==> config.mk <==
export PLATFORM = ihp-sg13g2
export DESIGN_NAME = mem_arbiter
export DESIGN_NICKNAME = d
export VERILOG_FILES = /design/src/rtl/mem_arbiter.sv
export SDC_FILE = /design/constraint.sdc
export NUM_CORES = 1
export LEC_CHECK = 0
export ABC_CLOCK_PERIOD_IN_PS = 2000
export BUFFER_PORTS_ARGS = -buffer_cell sg13g2_buf_2
export CAP_MARGIN = 5
export CORE_MARGIN = 25
export CORE_UTILIZATION = 25
export DETAILED_ROUTE_END_ITERATION = 16
export PLACE_DENSITY_LB_ADDON = 0.08
export SLEW_MARGIN = 25
export SYNTH_ARGS = -nofsm -noshare
export SYNTH_HDL_FRONTEND = slang
export SYNTH_SLANG_ARGS = --single-unit
==> constraint.sdc <==
create_clock -name i_clk -period 2 [get_ports i_clk]
set_input_delay 0 -clock i_clk [delete_from_list [all_inputs] [get_ports i_clk]]
set_output_delay 0 -clock i_clk [all_outputs]
set_load 0.005 [all_outputs]
==> src/rtl/mem_arbiter.sv <==
// Single-port memory arbiter for the loader, CPU data and CPU fetch ports.
// Provides a fetch starvation guard, a loader lock mode and one-cycle read return.
module mem_arbiter #(
  parameter int ADDR_W   = 10,
  parameter int DATA_W   = 32,
  parameter int MAX_WAIT = 8
) (
  input  logic                 i_clk,
  input  logic                 i_arst_n,
  input  logic                 i_ld_req,
  input  logic                 i_ld_lock,
  input  logic                 i_ld_we,
  input  logic [ADDR_W-1:0]    i_ld_addr,
  input  logic [DATA_W-1:0]    i_ld_wdata,
  output logic                 o_ld_gnt,
  output logic                 o_ld_rvalid,
  output logic [DATA_W-1:0]    o_ld_rdata,
  input  logic                 i_d_req,
  input  logic                 i_d_we,
  input  logic [DATA_W/8-1:0]  i_d_be,
  input  logic [ADDR_W-1:0]    i_d_addr,
  input  logic [DATA_W-1:0]    i_d_wdata,
  output logic                 o_d_gnt,
  output logic                 o_d_rvalid,
  output logic [DATA_W-1:0]    o_d_rdata,
  input  logic                 i_i_req,
  input  logic [ADDR_W-1:0]    i_i_addr,
  output logic                 o_i_gnt,
  output logic                 o_i_rvalid,
  output logic [DATA_W-1:0]    o_i_rdata,
  output logic                 o_mem_en,
  output logic [DATA_W/8-1:0]  o_mem_we,
  output logic [ADDR_W-1:0]    o_mem_addr,
  output logic [DATA_W-1:0]    o_mem_wdata,
  input  logic [DATA_W-1:0]    i_mem_rdata,
  output logic                 o_cpu_stall
);

  localparam int BE_W  = DATA_W / 8;
  localparam int CNT_W = $clog2(MAX_WAIT + 1);
  localparam logic [CNT_W-1:0] CNT_MAX = CNT_W'(MAX_WAIT);

  typedef enum logic {RUN, LOCK} state_e;

  typedef struct packed {
    logic              en;
    logic [BE_W-1:0]   we;
    logic [ADDR_W-1:0] addr;
    logic [DATA_W-1:0] wdata;
  } mem_req_t;

  state_e           state;
  logic [CNT_W-1:0] wait_cnt;
  logic [2:0]       vld_pipe;   // {ld, d, i} read issued last cycle
  logic             ld_gnt, d_gnt, i_gnt;
  logic             fetch_force;
  mem_req_t         mem_req;

  assign fetch_force = (state == RUN) && (wait_cnt == CNT_MAX) && i_i_req;

  // Grants are held off during reset so nothing reaches memory while it is asserted.
  always_comb begin
    ld_gnt = 1'b0;
    d_gnt  = 1'b0;
    i_gnt  = 1'b0;
    if (i_arst_n) begin
      if (state == LOCK)     ld_gnt = i_ld_req;
      else if (fetch_force)  i_gnt  = 1'b1;
      else if (i_ld_req)     ld_gnt = 1'b1;
      else if (i_d_req)      d_gnt  = 1'b1;
      else if (i_i_req)      i_gnt  = 1'b1;
    end
  end

  always_comb begin
    mem_req = '0;
    if (ld_gnt) begin
      mem_req.en    = 1'b1;
      mem_req.we    = {BE_W{i_ld_we}};
      mem_req.addr  = i_ld_addr;
      mem_req.wdata = i_ld_wdata;
    end else if (d_gnt) begin
      mem_req.en    = 1'b1;
      mem_req.we    = i_d_be & {BE_W{i_d_we}};
      mem_req.addr  = i_d_addr;
      mem_req.wdata = i_d_wdata;
    end else if (i_gnt) begin
      mem_req.en    = 1'b1;
      mem_req.addr  = i_i_addr;
    end
  end

  always_ff @(posedge i_clk or negedge i_arst_n) begin
    if (!i_arst_n) begin
      state    <= RUN;
      wait_cnt <= '0;
      vld_pipe <= '0;
    end else begin
      vld_pipe <= {ld_gnt & ~i_ld_we, d_gnt & ~i_d_we, i_gnt};

      if (state == LOCK || !i_i_req || i_gnt) wait_cnt <= '0;
      else if (wait_cnt != CNT_MAX)           wait_cnt <= wait_cnt + CNT_W'(1);

      case (state)
        RUN:  if (ld_gnt && i_ld_lock)     state <= LOCK;
        LOCK: if (!i_ld_lock && !ld_gnt)   state <= RUN;
        default:                           state <= RUN;
      endcase
    end
  end

  assign o_ld_gnt    = ld_gnt;
  assign o_d_gnt     = d_gnt;
  assign o_i_gnt     = i_gnt;
  assign o_mem_en    = mem_req.en;
  assign o_mem_we    = mem_req.we;
  assign o_mem_addr  = mem_req.addr;
  assign o_mem_wdata = mem_req.wdata;

  assign o_ld_rvalid = vld_pipe[2];
  assign o_d_rvalid  = vld_pipe[1];
  assign o_i_rvalid  = vld_pipe[0];
  assign o_ld_rdata  = i_mem_rdata;
  assign o_d_rdata   = i_mem_rdata;
  assign o_i_rdata   = i_mem_rdata;

  assign o_cpu_stall = (state == LOCK);

  a_gnt_onehot: assert property (@(posedge i_clk) disable iff (!i_arst_n)
    $onehot0({ld_gnt, d_gnt, i_gnt}));

endmodule

==> results of run 1 <==
cells in the mapped netlist:
cell | instances | area [um2]
sg13g2_nor4_2 | 1 | 21.77
sg13g2_nand2_1 | 3 | 21.77
sg13g2_inv_1 | 14 | 76.20
sg13g2_dfrbpq_1 | 8 | 391.9
sg13g2_nor4_1 | 3 | 32.66
sg13g2_o21ai_1 | 22 | 199.6
sg13g2_a22oi_1 | 32 | 347.2
sg13g2_nor3_1 | 12 | 108.9
sg13g2_buf_8 | 5 | 117.9
sg13g2_or4_1 | 1 | 14.52
sg13g2_and2_1 | 13 | 117.9
sg13g2_xnor2_1 | 1 | 14.52
sg13g2_xor2_1 | 2 | 29.03
sg13g2_buf_4 | 1 | 14.52
sg13g2_buf_1 | 100 | 725.8
sg13g2_nor2b_1 | 2 | 18.14
sg13g2_nand2b_1 | 2 | 18.14
sg13g2_a21oi_1 | 16 | 145.2
sg13g2_nor2_1 | 39 | 283.0
sg13g2_nand2b_2 | 1 | 14.52
sg13g2_buf_2 | 11 | 99.79
sg13g2_nand3_1 | 6 | 54.43
report_power, final:
group,switching [W],internal (W)
sequential,0.00000698,0.000228
combinational,0.0000973,0.000123
clock,0.0000344,0.0000548
total,0.000139,0.000406
cells by family after synthesis:
family	after synthesis	share of synthesized area [%]
flip-flops	8	13.67
XOR/XNOR	3	1.519
buffers and inverters	131	36.07
AND/OR/NAND/NOR	83	24.62
AO/OA/AOI/OAI	70	24.13
state kept, by name, indices dropped and copies added (netlist names):
signal / flops
wait_cnt: 4
vld_pipe: 3
o_cpu_stall: 1
cell usage in the layout, fill, tap and decap left out:
master	n
sg13g2_xor2_1	2
sg13g2_nand2b_1	2
sg13g2_nand3_1	6
sg13g2_a22oi_1	32
sg13g2_dfrbpq_1	8
sg13g2_nor3_1	12
sg13g2_nor2b_1	2
sg13g2_and2_1	13
sg13g2_nor4_2	1
sg13g2_dlygate4sd3_1	2
sg13g2_nor2_1	39
sg13g2_o21ai_1	22
sg13g2_nor4_1	3
sg13g2_a21oi_1	16
sg13g2_buf_1	28
sg13g2_buf_4	3
sg13g2_xnor2_1	1
sg13g2_nand2_1	3
sg13g2_inv_1	14
sg13g2_or4_1	1
sg13g2_nand2b_2	1
sg13g2_buf_2	159
stage by stage:
stage	std cells	total power (W)	hold slack (ps)	utilization, %
finish	370	0.0005454	0.007042	33.40
global placement	365	0.0004601	0.03543	32.70
floorplan	295	0.0003635	52.78	-
CTS	370	0.0005513	0.03543	33.40
global route	370	0.0005784	0.07410	33.40
detailed placement	365	0.0004587	0.03543	32.70
worst register-to-register path: stages, from the launching register on:
cell and delay (ps):
sg13g2_dfrbpq_1 230, sg13g2_nand2b_2 160, sg13g2_or4_1 300, sg13g2_buf_1 190, sg13g2_a21oi_1 160, sg13g2_nor2_1 70
worst min-delay path by stage:
stage	endpoint	depth (start not counted)	slack, ps	start
2_1_floorplan	vld_pipe[1]$_DFF_PN0_	1	50	i_d_we
3_3_place_gp	o_d_rdata[29]	0	0.04	i_mem_rdata[29]
6_report	o_d_rdata[29]	0	0.007	i_mem_rdata[29]
3_5_place_dp	o_d_rdata[29]	0	0.04	i_mem_rdata[29]
4_1_cts	o_d_rdata[29]	0	0.04	i_mem_rdata[29]
5_1_grt	o_ld_rdata[8]	0	0.07	i_mem_rdata[8]
routing by layer:
metal / vias up / track usage, %
Metal2: 878 / 15.49
Metal3: 82 / 8.798
Metal5: - / 0
Metal1: 1043 / -
Metal4: 2 / 1.048
layout make-up:
| cell class | instances | area [um2] |
|---|---|---|
| clock buffer | 3 | 43.55 |
| fill | 802 | 7243 |
| inverter | 14 | 76.20 |
| multi-input combinational | 156 | 1442 |
| sequential | 8 | 391.9 |
| timing repair buffer | 189 | 1678 |
repair_timing:
item	CTS	global route
hold endpoints to repair	2	0
setup endpoints to repair	0	0
hold buffers	2	0
==> reports/summary.log, run 1 <==
[placed_design] number of buffer cells added on primary ports 159
[global_routing] wire length of the first global-routing pass 16,140 um
[final_layout] Diodes inserted 0
[timing] Setup Viol. Count Final 0
[die] die area 24,690 um2
[setup_path] critical path launch point o_cpu_stall$_DFF_PN0_
[timing] unrepaired setup endpoints after global routing no
[die] floorplan core area 10,880 um2
[routing] routed wire length on Metal3 4611 um
[setup_path] Worst EP required 2000 ps
[timing] total negative slack for setup checks 0 ps
[routing] via count 2,005
[routing] routed wire length 11,810 um
[setup_path] worst reg2reg path depth 5
[routing] post-DR wirelength/cell 31.91 um
[timing] Final Hold Vio Count 0
[setup_path] CP max-delay cell sg13g2_nor4_2
[final_layout] summed area of non-filler cells in the final layout 3632 um2
[placed_design] routability congestion estimate from global placement 0.5516
[routing] number of vias per cell 5.419
[timing] worst setup margin 546.3 ps
[setup_path] Reg-to-Reg Start o_cpu_stall$_DFF_PN0_
[routing] drc violations 0
[die] die span in y 157.1 um
[setup_path] Setup crit end kind output port
[global_routing] largest net degree at the start of global routing 9
[clock_tree] number of instances resized during post-cts repair 0
[routing] top layer used by detailed routing Metal5
[setup_path] nature of the critical path startpoint flip-flop
[global_routing] number of antenna violations at the first check in global routing 0
[die] tap cells 0
[clock_tree] number of buffers added by the clock tree synthesis step 3
[global_routing] GR Overflow Total 0
[setup_path] Worst Path Max Fanout 8
[timing] shortest period the worst path allows 1454 ps
[pwr] Static Leak 461.4 nW
[global_routing] vias in the first global route 2,116
[pwr] power per unit of standard cell area 150.1 nW/um2
[routing] routed length on Metal2 6516 um
[routing] DR iter-0 viols 92
[placed_design] instance area after placement 3556 um2
[global_routing] overall global routing resource usage 6.115%
[routing] routed length on Metal4 675 um
[synth] Post-Synthesis Net Count 433
[setup_path] arrival time worst endpoint 1450 ps
[synth] mean area per synthesized cell 9.724 um2
[setup_path] dominant delay contributor by cell family on the critical path simple AND/OR/NAND/NOR gates
[synth] Mapped Area 2869 um2
[timing] Worst Max-Slew Pin Slew 335.1 ps
[setup_path] WS Path Type reg2out
[synth] share of the yosys chip area belonging to registers 13.67%
[clock_tree] clock latency reported for the late side of the worst-skew pair 160 ps
[timing] worst clock skew on the final layout 0.2343 ps
[setup_path] total stage count of the critical path 6
[clock_tree] H-tree depth 1
[routing] TritonRoute pass-1 iters 4
[timing] number of max-fanout violations in the final report 0
[clock_tree] CTS Root Cell sg13g2_buf_4
[clock_tree] CTS clk-pin slew, worst paths 30 ps
[final_layout] proportion of layout cells with a drive suffix above 1 44.32%
[clock_tree] CTS tree built
[clock_tree] number of buffers on the longest clock path 2
[setup_path] Worst setup endpoint o_mem_wdata[7]
[setup_path] most used cell along the critical path sg13g2_buf_1
[routing] ANT nets after route 0
[final_layout] Final #Nets 510
[setup_path] max incr delay on CP 310 ps
[die] IO Pins 288
[timing] Max Slew Vio Count 0
[synth] #FFs+latches synth 8
[placed_design] post-placement setup slack 689.4 ps
[clock_tree] clk sinks 8
[setup_path] endpoint of the most critical register-to-register path wait_cnt[2]$_DFFE_PN0P_
[timing] Max transition margin 86.63%
[setup_path] worst-path cell chain nand2b_2 -> nor4_2 -> buf_1 -> buf_1 -> nor2_1 -> buf_2
[synth] total number of yosys warnings 1
[timing] Max Fclk 687.9 MHz
[placed_design] post-detailed-placement half-perimeter wirelength 10,620 um
[status] run status finished clean
[pwr] worst supply voltage drop on vdd 3.091 mV
[final_layout] layout overhead on the synthesized area 26.63%
[setup_path] register-to-register setup slack 780 ps
[die] Cell Rows 27
[synth] Netlist cell types 22
[clock_tree] setup repair bufs after CTS 0
[setup_path] number of buffer and inverter instances along the worst setup path 3
[flow_run] Max Cap Violations 0
[timing] share of the clock period used by the worst path after layout 72.68%
[die] die extent in x 157.1 um
[min_path] type of the tightest min-delay check in2out
[synth] Synth Instances 295
[die] initial core utilization 26.38%
(Power assumes the default switching activity.)
==> run 2: changes to the inputs <==
ABC_CLOCK_PERIOD_IN_PS = 1200   (was 2000)
clock period = 1.2 ns   (was 2 ns; I/O delays follow)
==> reports/summary.log, run 2 (synthesized netlist as in run 1, its figures left out) <==
[status] run status finished clean
[die] Cell Rows 27 [unchanged]
[timing] number of max-fanout violations in the final report 0 [unchanged]
[die] die span in y 157.1 um [unchanged]
[setup_path] number of buffer and inverter instances along the worst setup path 3 [unchanged]
[global_routing] highest-utilization routing layer at the global route stage Metal2
[setup_path] CP max-delay cell sg13g2_dfrbpq_2
[routing] TritonRoute pass-1 iters 4 [unchanged]
[global_routing] grt Metal3 use 8.971% [+0.17 points]
[timing] Final Hold Vio Count 0 [unchanged]
[final_layout] Final #Nets 534 [+4.7%]
[clock_tree] CTS Root Cell sg13g2_buf_4
[pwr] power per unit of standard cell area 237.8 nW/um2 [+58%]
[timing] share of the clock period used by the worst path after layout 94.52%
[final_layout] register area 393.7 um2 [+0.46%]
[clock_tree] number of buffers on the longest clock path 2 [unchanged]
[clock_tree] CTS tree built
[final_layout] fill cell count 786 [-2.0%]
[timing] Max Fclk 881.7 MHz
[clock_tree] clock latency reported for the late side of the worst-skew pair 160 ps [about the same]
[die] initial core utilization 26.38% [unchanged]
[clock_tree] clk sinks 8 [unchanged]
[die] die extent in x 157.1 um [unchanged]
[setup_path] Worst Path Max Fanout 4 [-4]
[timing] Min Hold Slack 0.007042 ps [unchanged]
[setup_path] nature of the critical path startpoint flip-flop
[setup_path] Worst EP required 1200 ps [-800 ps]
[final_layout] layout overhead on the synthesized area 36.24%
[routing] routed wire length 11,960 um [+1.3%]
[placed_design] instance area after placement 3680 um2 [+3.5%]
[setup_path] worst-path cell chain nand2b_2 -> nor4_2 -> buf_2 -> buf_2 -> o21ai_1 -> a21oi_1 -> buf_2
[clock_tree] CTS clk-pin slew, worst paths 40 ps [about the same]
[global_routing] vias in the first global route 2,155 [+1.8%]
[setup_path] WS Path Type reg2out
[final_layout] leading cell types in the layout, fill and taps excluded sg13g2_buf_2 (171), sg13g2_nor2_1 (39), sg13g2_buf_1 (35)
[setup_path] dominant delay contributor by cell family on the critical path buffers and inverters
[placed_design] number of buffer cells added on primary ports 159 [unchanged]
[die] floorplan core area 10,880 um2 [unchanged]
[final_layout] proportion of layout cells with a drive suffix above 1 46.45% [+2.1 points]
[global_routing] Metal2 layer usage reported by global route 15.66% [+0.17 points]
[timing] unrepaired setup endpoints after global routing yes
[setup_path] max incr delay on CP 190 ps [-120 ps]
[global_routing] number of antenna violations at the first check in global routing 0 [unchanged]
[routing] post-DR wirelength/cell 30.36 um [-4.9%]
[global_routing] largest net degree at the start of global routing 9 [unchanged]
[clock_tree] number of buffers added by the clock tree synthesis step 3 [unchanged]
[die] die area 24,690 um2 [unchanged]
[final_layout] summed area of non-filler cells in the final layout 3908 um2 [+7.6%]
[timing] Setup Viol. Count Final 0 [unchanged]
[min_path] type of the tightest min-delay check in2out
[placed_design] post-detailed-placement half-perimeter wirelength 10,560 um [-0.58%]
[global_routing] wire length of the first global-routing pass 16,290 um [+0.89%]
[final_layout] area of the multi-input gates 1448 um2 [+0.38%]
[final_layout] most common library cell in the layout ignoring fill and taps sg13g2_buf_2
[clock_tree] H-tree depth 1 [unchanged]
[final_layout] Diodes inserted 0 [unchanged]
[routing] via count 2,097 [+4.6%]
[die] IO Pins 288 [unchanged]
[final_layout] flip-flop count of the largest register, all copies and words added 4 [unchanged]
[final_layout] final std cells w/o fill 394 [+6.5%]
[final_layout] Most flops, register wait_cnt
[flow_run] Max Cap Violations 0 [unchanged]
[pwr] Static Leak 449.6 nW [-2.6%]
[setup_path] Setup crit end kind output port
[pwr] worst supply voltage drop on vdd 6.860 mV [+120%]
[die] tap cells 0 [unchanged]
[timing] shortest period the worst path allows 1134 ps
[routing] ANT nets after route 0 [unchanged]
[timing] Max Slew Vio Count 0 [unchanged]
[routing] drc violations 0 [unchanged]
[routing] DR iter-0 viols 80 [-13%]
[final_layout] fin util 35.94% [+2.5 points]
[global_routing] Global Route Metal4 Usage 0.8795% [-0.17 points]
[global_routing] GR Overflow Total 0 [unchanged]
[setup_path] arrival time worst endpoint 1130 ps [-320 ps]
[timing] total negative slack for setup checks 0 ps [unchanged]
[setup_path] most used cell along the critical path sg13g2_buf_2
[timing] worst clock skew on the final layout 3.200 ps [+2.966 ps]
[global_routing] overall global routing resource usage 6.164% [+0.049 points]
[placed_design] DP Cell Count 374 [+2.5%]
[routing] number of vias per cell 5.322 [-1.8%]
[timing] Worst Max-Slew Pin Slew 207.7 ps [-127.4 ps]
[timing] Max transition margin 91.72% [+5.1 points]
[placed_design] routability congestion estimate from global placement 0.5537 [+0.38%]
run 2: changes by cell type in the layout (fill, tap and decap cells not counted), sizes merged:
| cell | delta |
|---|---|
| buf | +24 |
run 2: repair_timing:
item                                   CTS  global route
resized for setup                        1            12
hold buffers                             2             0
pin swaps                                1             9
setup endpoints to repair               16            46
endpoints found under the hold margin    2             0
setup buffers                            2            13
run 2: metrics by stage:
stage,setup WS [ps],power (W)
floorplan,249.1,0.0006058
global placement,186.2,0.0007738
detailed placement,145.4,0.0007710
CTS,7.180,0.0009254
global route,-54.67,0.0009858
finish,65.80,0.0009292
run 2: layer usage:
metal / wire length (um) / part of all wire [%] / vias up
Metal5: 0 / 0 / -
Metal4: 561 / 4.7 / 0
Metal3: 4763 / 40 / 69
Metal2: 6636 / 55 / 934
Metal1: - / - / 1094
run 2: layout make-up:
type,count,area share [%]
Inverter,14,1.950
Timing Repair Buffer,213,49.81
Clock buffer,3,1.114
Multi-Input combinational cell,156,37.05
Sequential cell,8,10.07
run 2: where the power goes:
part           switching, W  total, W  internal (W)
clock             0.0000564  0.000148     0.0000912
combinational      0.000170  0.000390      0.000220
sequential       0.00000945  0.000391      0.000382
total              0.000236  0.000929      0.000693
run 2: final timing paths:
path	slack (ps)	end	startpoint	cells past startpoint
setup reg to reg	200	wait_cnt[1]$_DFFE_PN0P_	o_cpu_stall$_DFF_PN0_	5
setup / recovery	70	o_mem_addr[4]	o_cpu_stall$_DFF_PN0_	7
min in group asynchronous	30	o_cpu_stall$_DFF_PN0_	i_arst_n	1
max in group asynchronous	890	wait_cnt[3]$_DFFE_PN0P_	i_arst_n	2
hold reg to reg	340	wait_cnt[1]$_DFFE_PN0P_	wait_cnt[1]$_DFFE_PN0P_	2
hold / removal	0.007	o_d_rdata[29]	i_mem_rdata[29]	0
run 2: worst reg2reg max path, stage by stage (launching register included):
cell and delay [ps]:
sg13g2_dfrbpq_2 190, sg13g2_nand2b_2 130, sg13g2_or4_1 230, sg13g2_buf_1 110, sg13g2_a21oi_1 140, sg13g2_nor2_1 70
==> run 3: changes to the inputs <==
CORE_UTILIZATION = 29   (was 25)
SLEW_MARGIN = 20   (was 25)
==> reports/summary.log, run 3 (synthesized netlist as in run 1, its figures left out) <==
[status] run status finished clean
[clock_tree] number of buffers added by the clock tree synthesis step 3 [unchanged]
[clock_tree] CTS tree built
[timing] number of max-fanout violations in the final report 0 [unchanged]
[global_routing] vias in the first global route 2,131 [-1.1%]
[min_path] type of the tightest min-delay check in2out
[die] floorplan core area 9344 um2 [-14%]
[setup_path] WS Path Type reg2out
[pwr] power per unit of standard cell area 243.2 nW/um2 [+2.3%]
[timing] Worst Max-Slew Pin Slew 213.3 ps [+5.643 ps]
[timing] Final Hold Vio Count 0 [unchanged]
[final_layout] layout overhead on the synthesized area 33.40%
[routing] via count 2,065 [-1.5%]
[timing] Max transition margin 91.49% [-0.23 points]
[setup_path] register-to-register setup slack 170 ps [-30 ps]
[global_routing] number of antenna violations at the first check in global routing 0 [unchanged]
[die] die extent in x 149.5 um [-4.9%]
[routing] DR iter-0 viols 76 [-5.0%]
[setup_path] max incr delay on CP 250 ps [+60 ps]
[setup_path] dominant delay contributor by cell family on the critical path simple AND/OR/NAND/NOR gates
[setup_path] CP max-delay cell sg13g2_or4_1
[global_routing] wire length of the first global-routing pass 16,190 um [-0.58%]
[setup_path] arrival time worst endpoint 1130 ps [about the same]
[placed_design] post-placement setup slack 106.2 ps [-39.20 ps]
[die] die area 22,340 um2 [-9.5%]
[final_layout] proportion of layout cells with a drive suffix above 1 49.35% [+2.9 points]
[setup_path] endpoint of the most critical register-to-register path wait_cnt[3]$_DFFE_PN0P_
[routing] post-DR wirelength/cell 30.46 um [+0.34%]
[global_routing] largest net degree at the start of global routing 9 [unchanged]
[routing] TritonRoute pass-1 iters 4 [unchanged]
[placed_design] number of buffer cells added on primary ports 159 [unchanged]
[clock_tree] CTS clk-pin slew, worst paths 40 ps [about the same]
[die] initial core utilization 30.70% [+4.3 points]
[routing] number of vias per cell 5.392 [+1.3%]
[global_routing] GR Overflow Total 0 [unchanged]
[final_layout] Diodes inserted 0 [unchanged]
[final_layout] leading cell types in the layout, fill and taps excluded sg13g2_buf_2 (176), sg13g2_nor2_1 (39), sg13g2_a22oi_1 (32)
[final_layout] Most flops, register wait_cnt
[clock_tree] CTS Root Cell sg13g2_buf_4
[timing] Max Slew Vio Count 0 [unchanged]
[timing] unrepaired setup endpoints after global routing yes
[setup_path] number of buffer and inverter instances along the worst setup path 2 [-1]
[setup_path] Worst EP required 1200 ps [about the same]
[clock_tree] number of buffers on the longest clock path 2 [unchanged]
[timing] share of the clock period used by the worst path after layout 94.25% [-0.27 points]
[die] die span in y 149.5 um [-4.9%]
[min_path] Endpoint, Worst Hold o_d_rdata[6]
[setup_path] most used cell along the critical path sg13g2_buf_2
[flow_run] Max Cap Violations 0 [unchanged]
[final_layout] most common library cell in the layout ignoring fill and taps sg13g2_buf_2
[setup_path] worst reg2reg path depth 5 [unchanged]
[placed_design] post-detailed-placement half-perimeter wirelength 10,160 um [-3.8%]
[timing] worst setup margin 68.99 ps [+3.182 ps]
[min_path] Worst Hold Depth 0 [unchanged]
[setup_path] nature of the critical path startpoint flip-flop
[timing] worst clock skew on the final layout 3.372 ps [+0.1717 ps]
[timing] shortest period the worst path allows 1131 ps [-3.182 ps]
[die] Cell Rows 25 [-7.4%]
[clock_tree] clk sinks 8 [unchanged]
[timing] Max Fclk 884.2 MHz [+0.28%]
[min_path] hold path start i_mem_rdata[6]
[setup_path] Setup crit end kind output port
[setup_path] worst-path cell chain nand2b_2 -> or4_1 -> buf_2 -> o21ai_1 -> a21oi_1 -> buf_2
[placed_design] routability congestion estimate from global placement 0.5836 [+5.4%]
[setup_path] Worst Path Max Fanout 7 [+3]
[timing] Setup Viol. Count Final 0 [unchanged]
[setup_path] Reg-to-Reg Start o_cpu_stall$_DFF_PN0_
[routing] routed wire length 11,670 um [-2.5%]
[pwr] total design power 0.0009306 W [+0.15%]
[routing] drc violations 0 [unchanged]
[pwr] worst supply voltage drop on vdd 7.510 mV [+9.5%]
[die] IO Pins 288 [unchanged]
[final_layout] flip-flop count of the largest register, all copies and words added 4 [unchanged]
[global_routing] overall global routing resource usage 6.790% [+0.63 points]
[final_layout] Final #Nets 523 [-2.1%]
[clock_tree] clock latency reported for the late side of the worst-skew pair 160 ps [about the same]
[routing] ANT nets after route 0 [unchanged]
[clock_tree] H-tree depth 1 [unchanged]
[die] tap cells 0 [unchanged]
[pwr] Static Leak 365.8 nW [-19%]
-- run 3: cell types whose count changed in the layout (fill, tap and decap cells not counted), sizes merged --
cell	delta
buf	-11
-- run 3: how the worst max path moves through the flow --
stage | from | endpoint | slack [ps] | depth (start not counted)
4_1_cts | o_cpu_stall$_DFF_PN0_ | o_mem_wdata[31] | 2 | 7
3_5_place_dp | o_cpu_stall$_DFF_PN0_ | o_mem_wdata[2] | 110 | 7
3_3_place_gp | o_cpu_stall$_DFF_PN0_ | o_mem_wdata[26] | 150 | 7
5_1_grt | o_cpu_stall$_DFF_PN0_ | o_mem_addr[0] | -20 | 7
2_1_floorplan | o_cpu_stall$_DFF_PN0_ | vld_pipe[0]$_DFF_PN0_ | 250 | 5
6_report | o_cpu_stall$_DFF_PN0_ | o_mem_addr[3] | 70 | 6
-- run 3: stage by stage --
stage | hold WS [ps] | area, um2 | utilization [%] | cells | TNS [ps]
4_1_cts | 0.03445 | 3745 | 40.08 | 377 | 0
5_1_grt | 0.07348 | 3827 | 40.95 | 383 | -21.34
3_5_place_dp | 0.03445 | 3640 | 38.95 | 370 | 0
2_1_floorplan | 52.78 | 2869 | - | 295 | 0
6_report | 0.007029 | 3827 | 40.95 | 383 | 0
3_3_place_gp | 0.03445 | 3640 | 38.95 | 370 | 0
-- run 3: timing repair --
action                                 4_1_cts  5_1_grt
pin swaps                                    1        2
resized for setup                            4       12
setup buffers                                2        6
endpoints found under the hold margin        2        0
hold buffers                                 2        0
setup endpoints to repair                   35       45
-- run 3: per-layer routing --
metal | vias up | track usage, % | wire (um)
Metal1 | 1072 | - | -
Metal2 | 918 | 16.95 | 6349
Metal4 | 0 | 0.8111 | 430
Metal3 | 75 | 10.26 | 4886
Metal5 | - | 0 | 0
-- run 3: final cells by class --
class                      instances  area [um2]
fill                             635        5518
inverter                          14       76.20
timing repair buffer             202        1851
sequential                         8       395.5
multi-input combinational        156        1461
clock buffer                       3       43.55
-- run 3: report_power, final --
group / switching (W) / internal [W] / total [W]
Clock: 0.0000640 / 0.0000914 / 0.000156
Combinational: 0.000166 / 0.000214 / 0.000380
Sequential: 0.0000124 / 0.000382 / 0.000395
Total: 0.000242 / 0.000688 / 0.000931
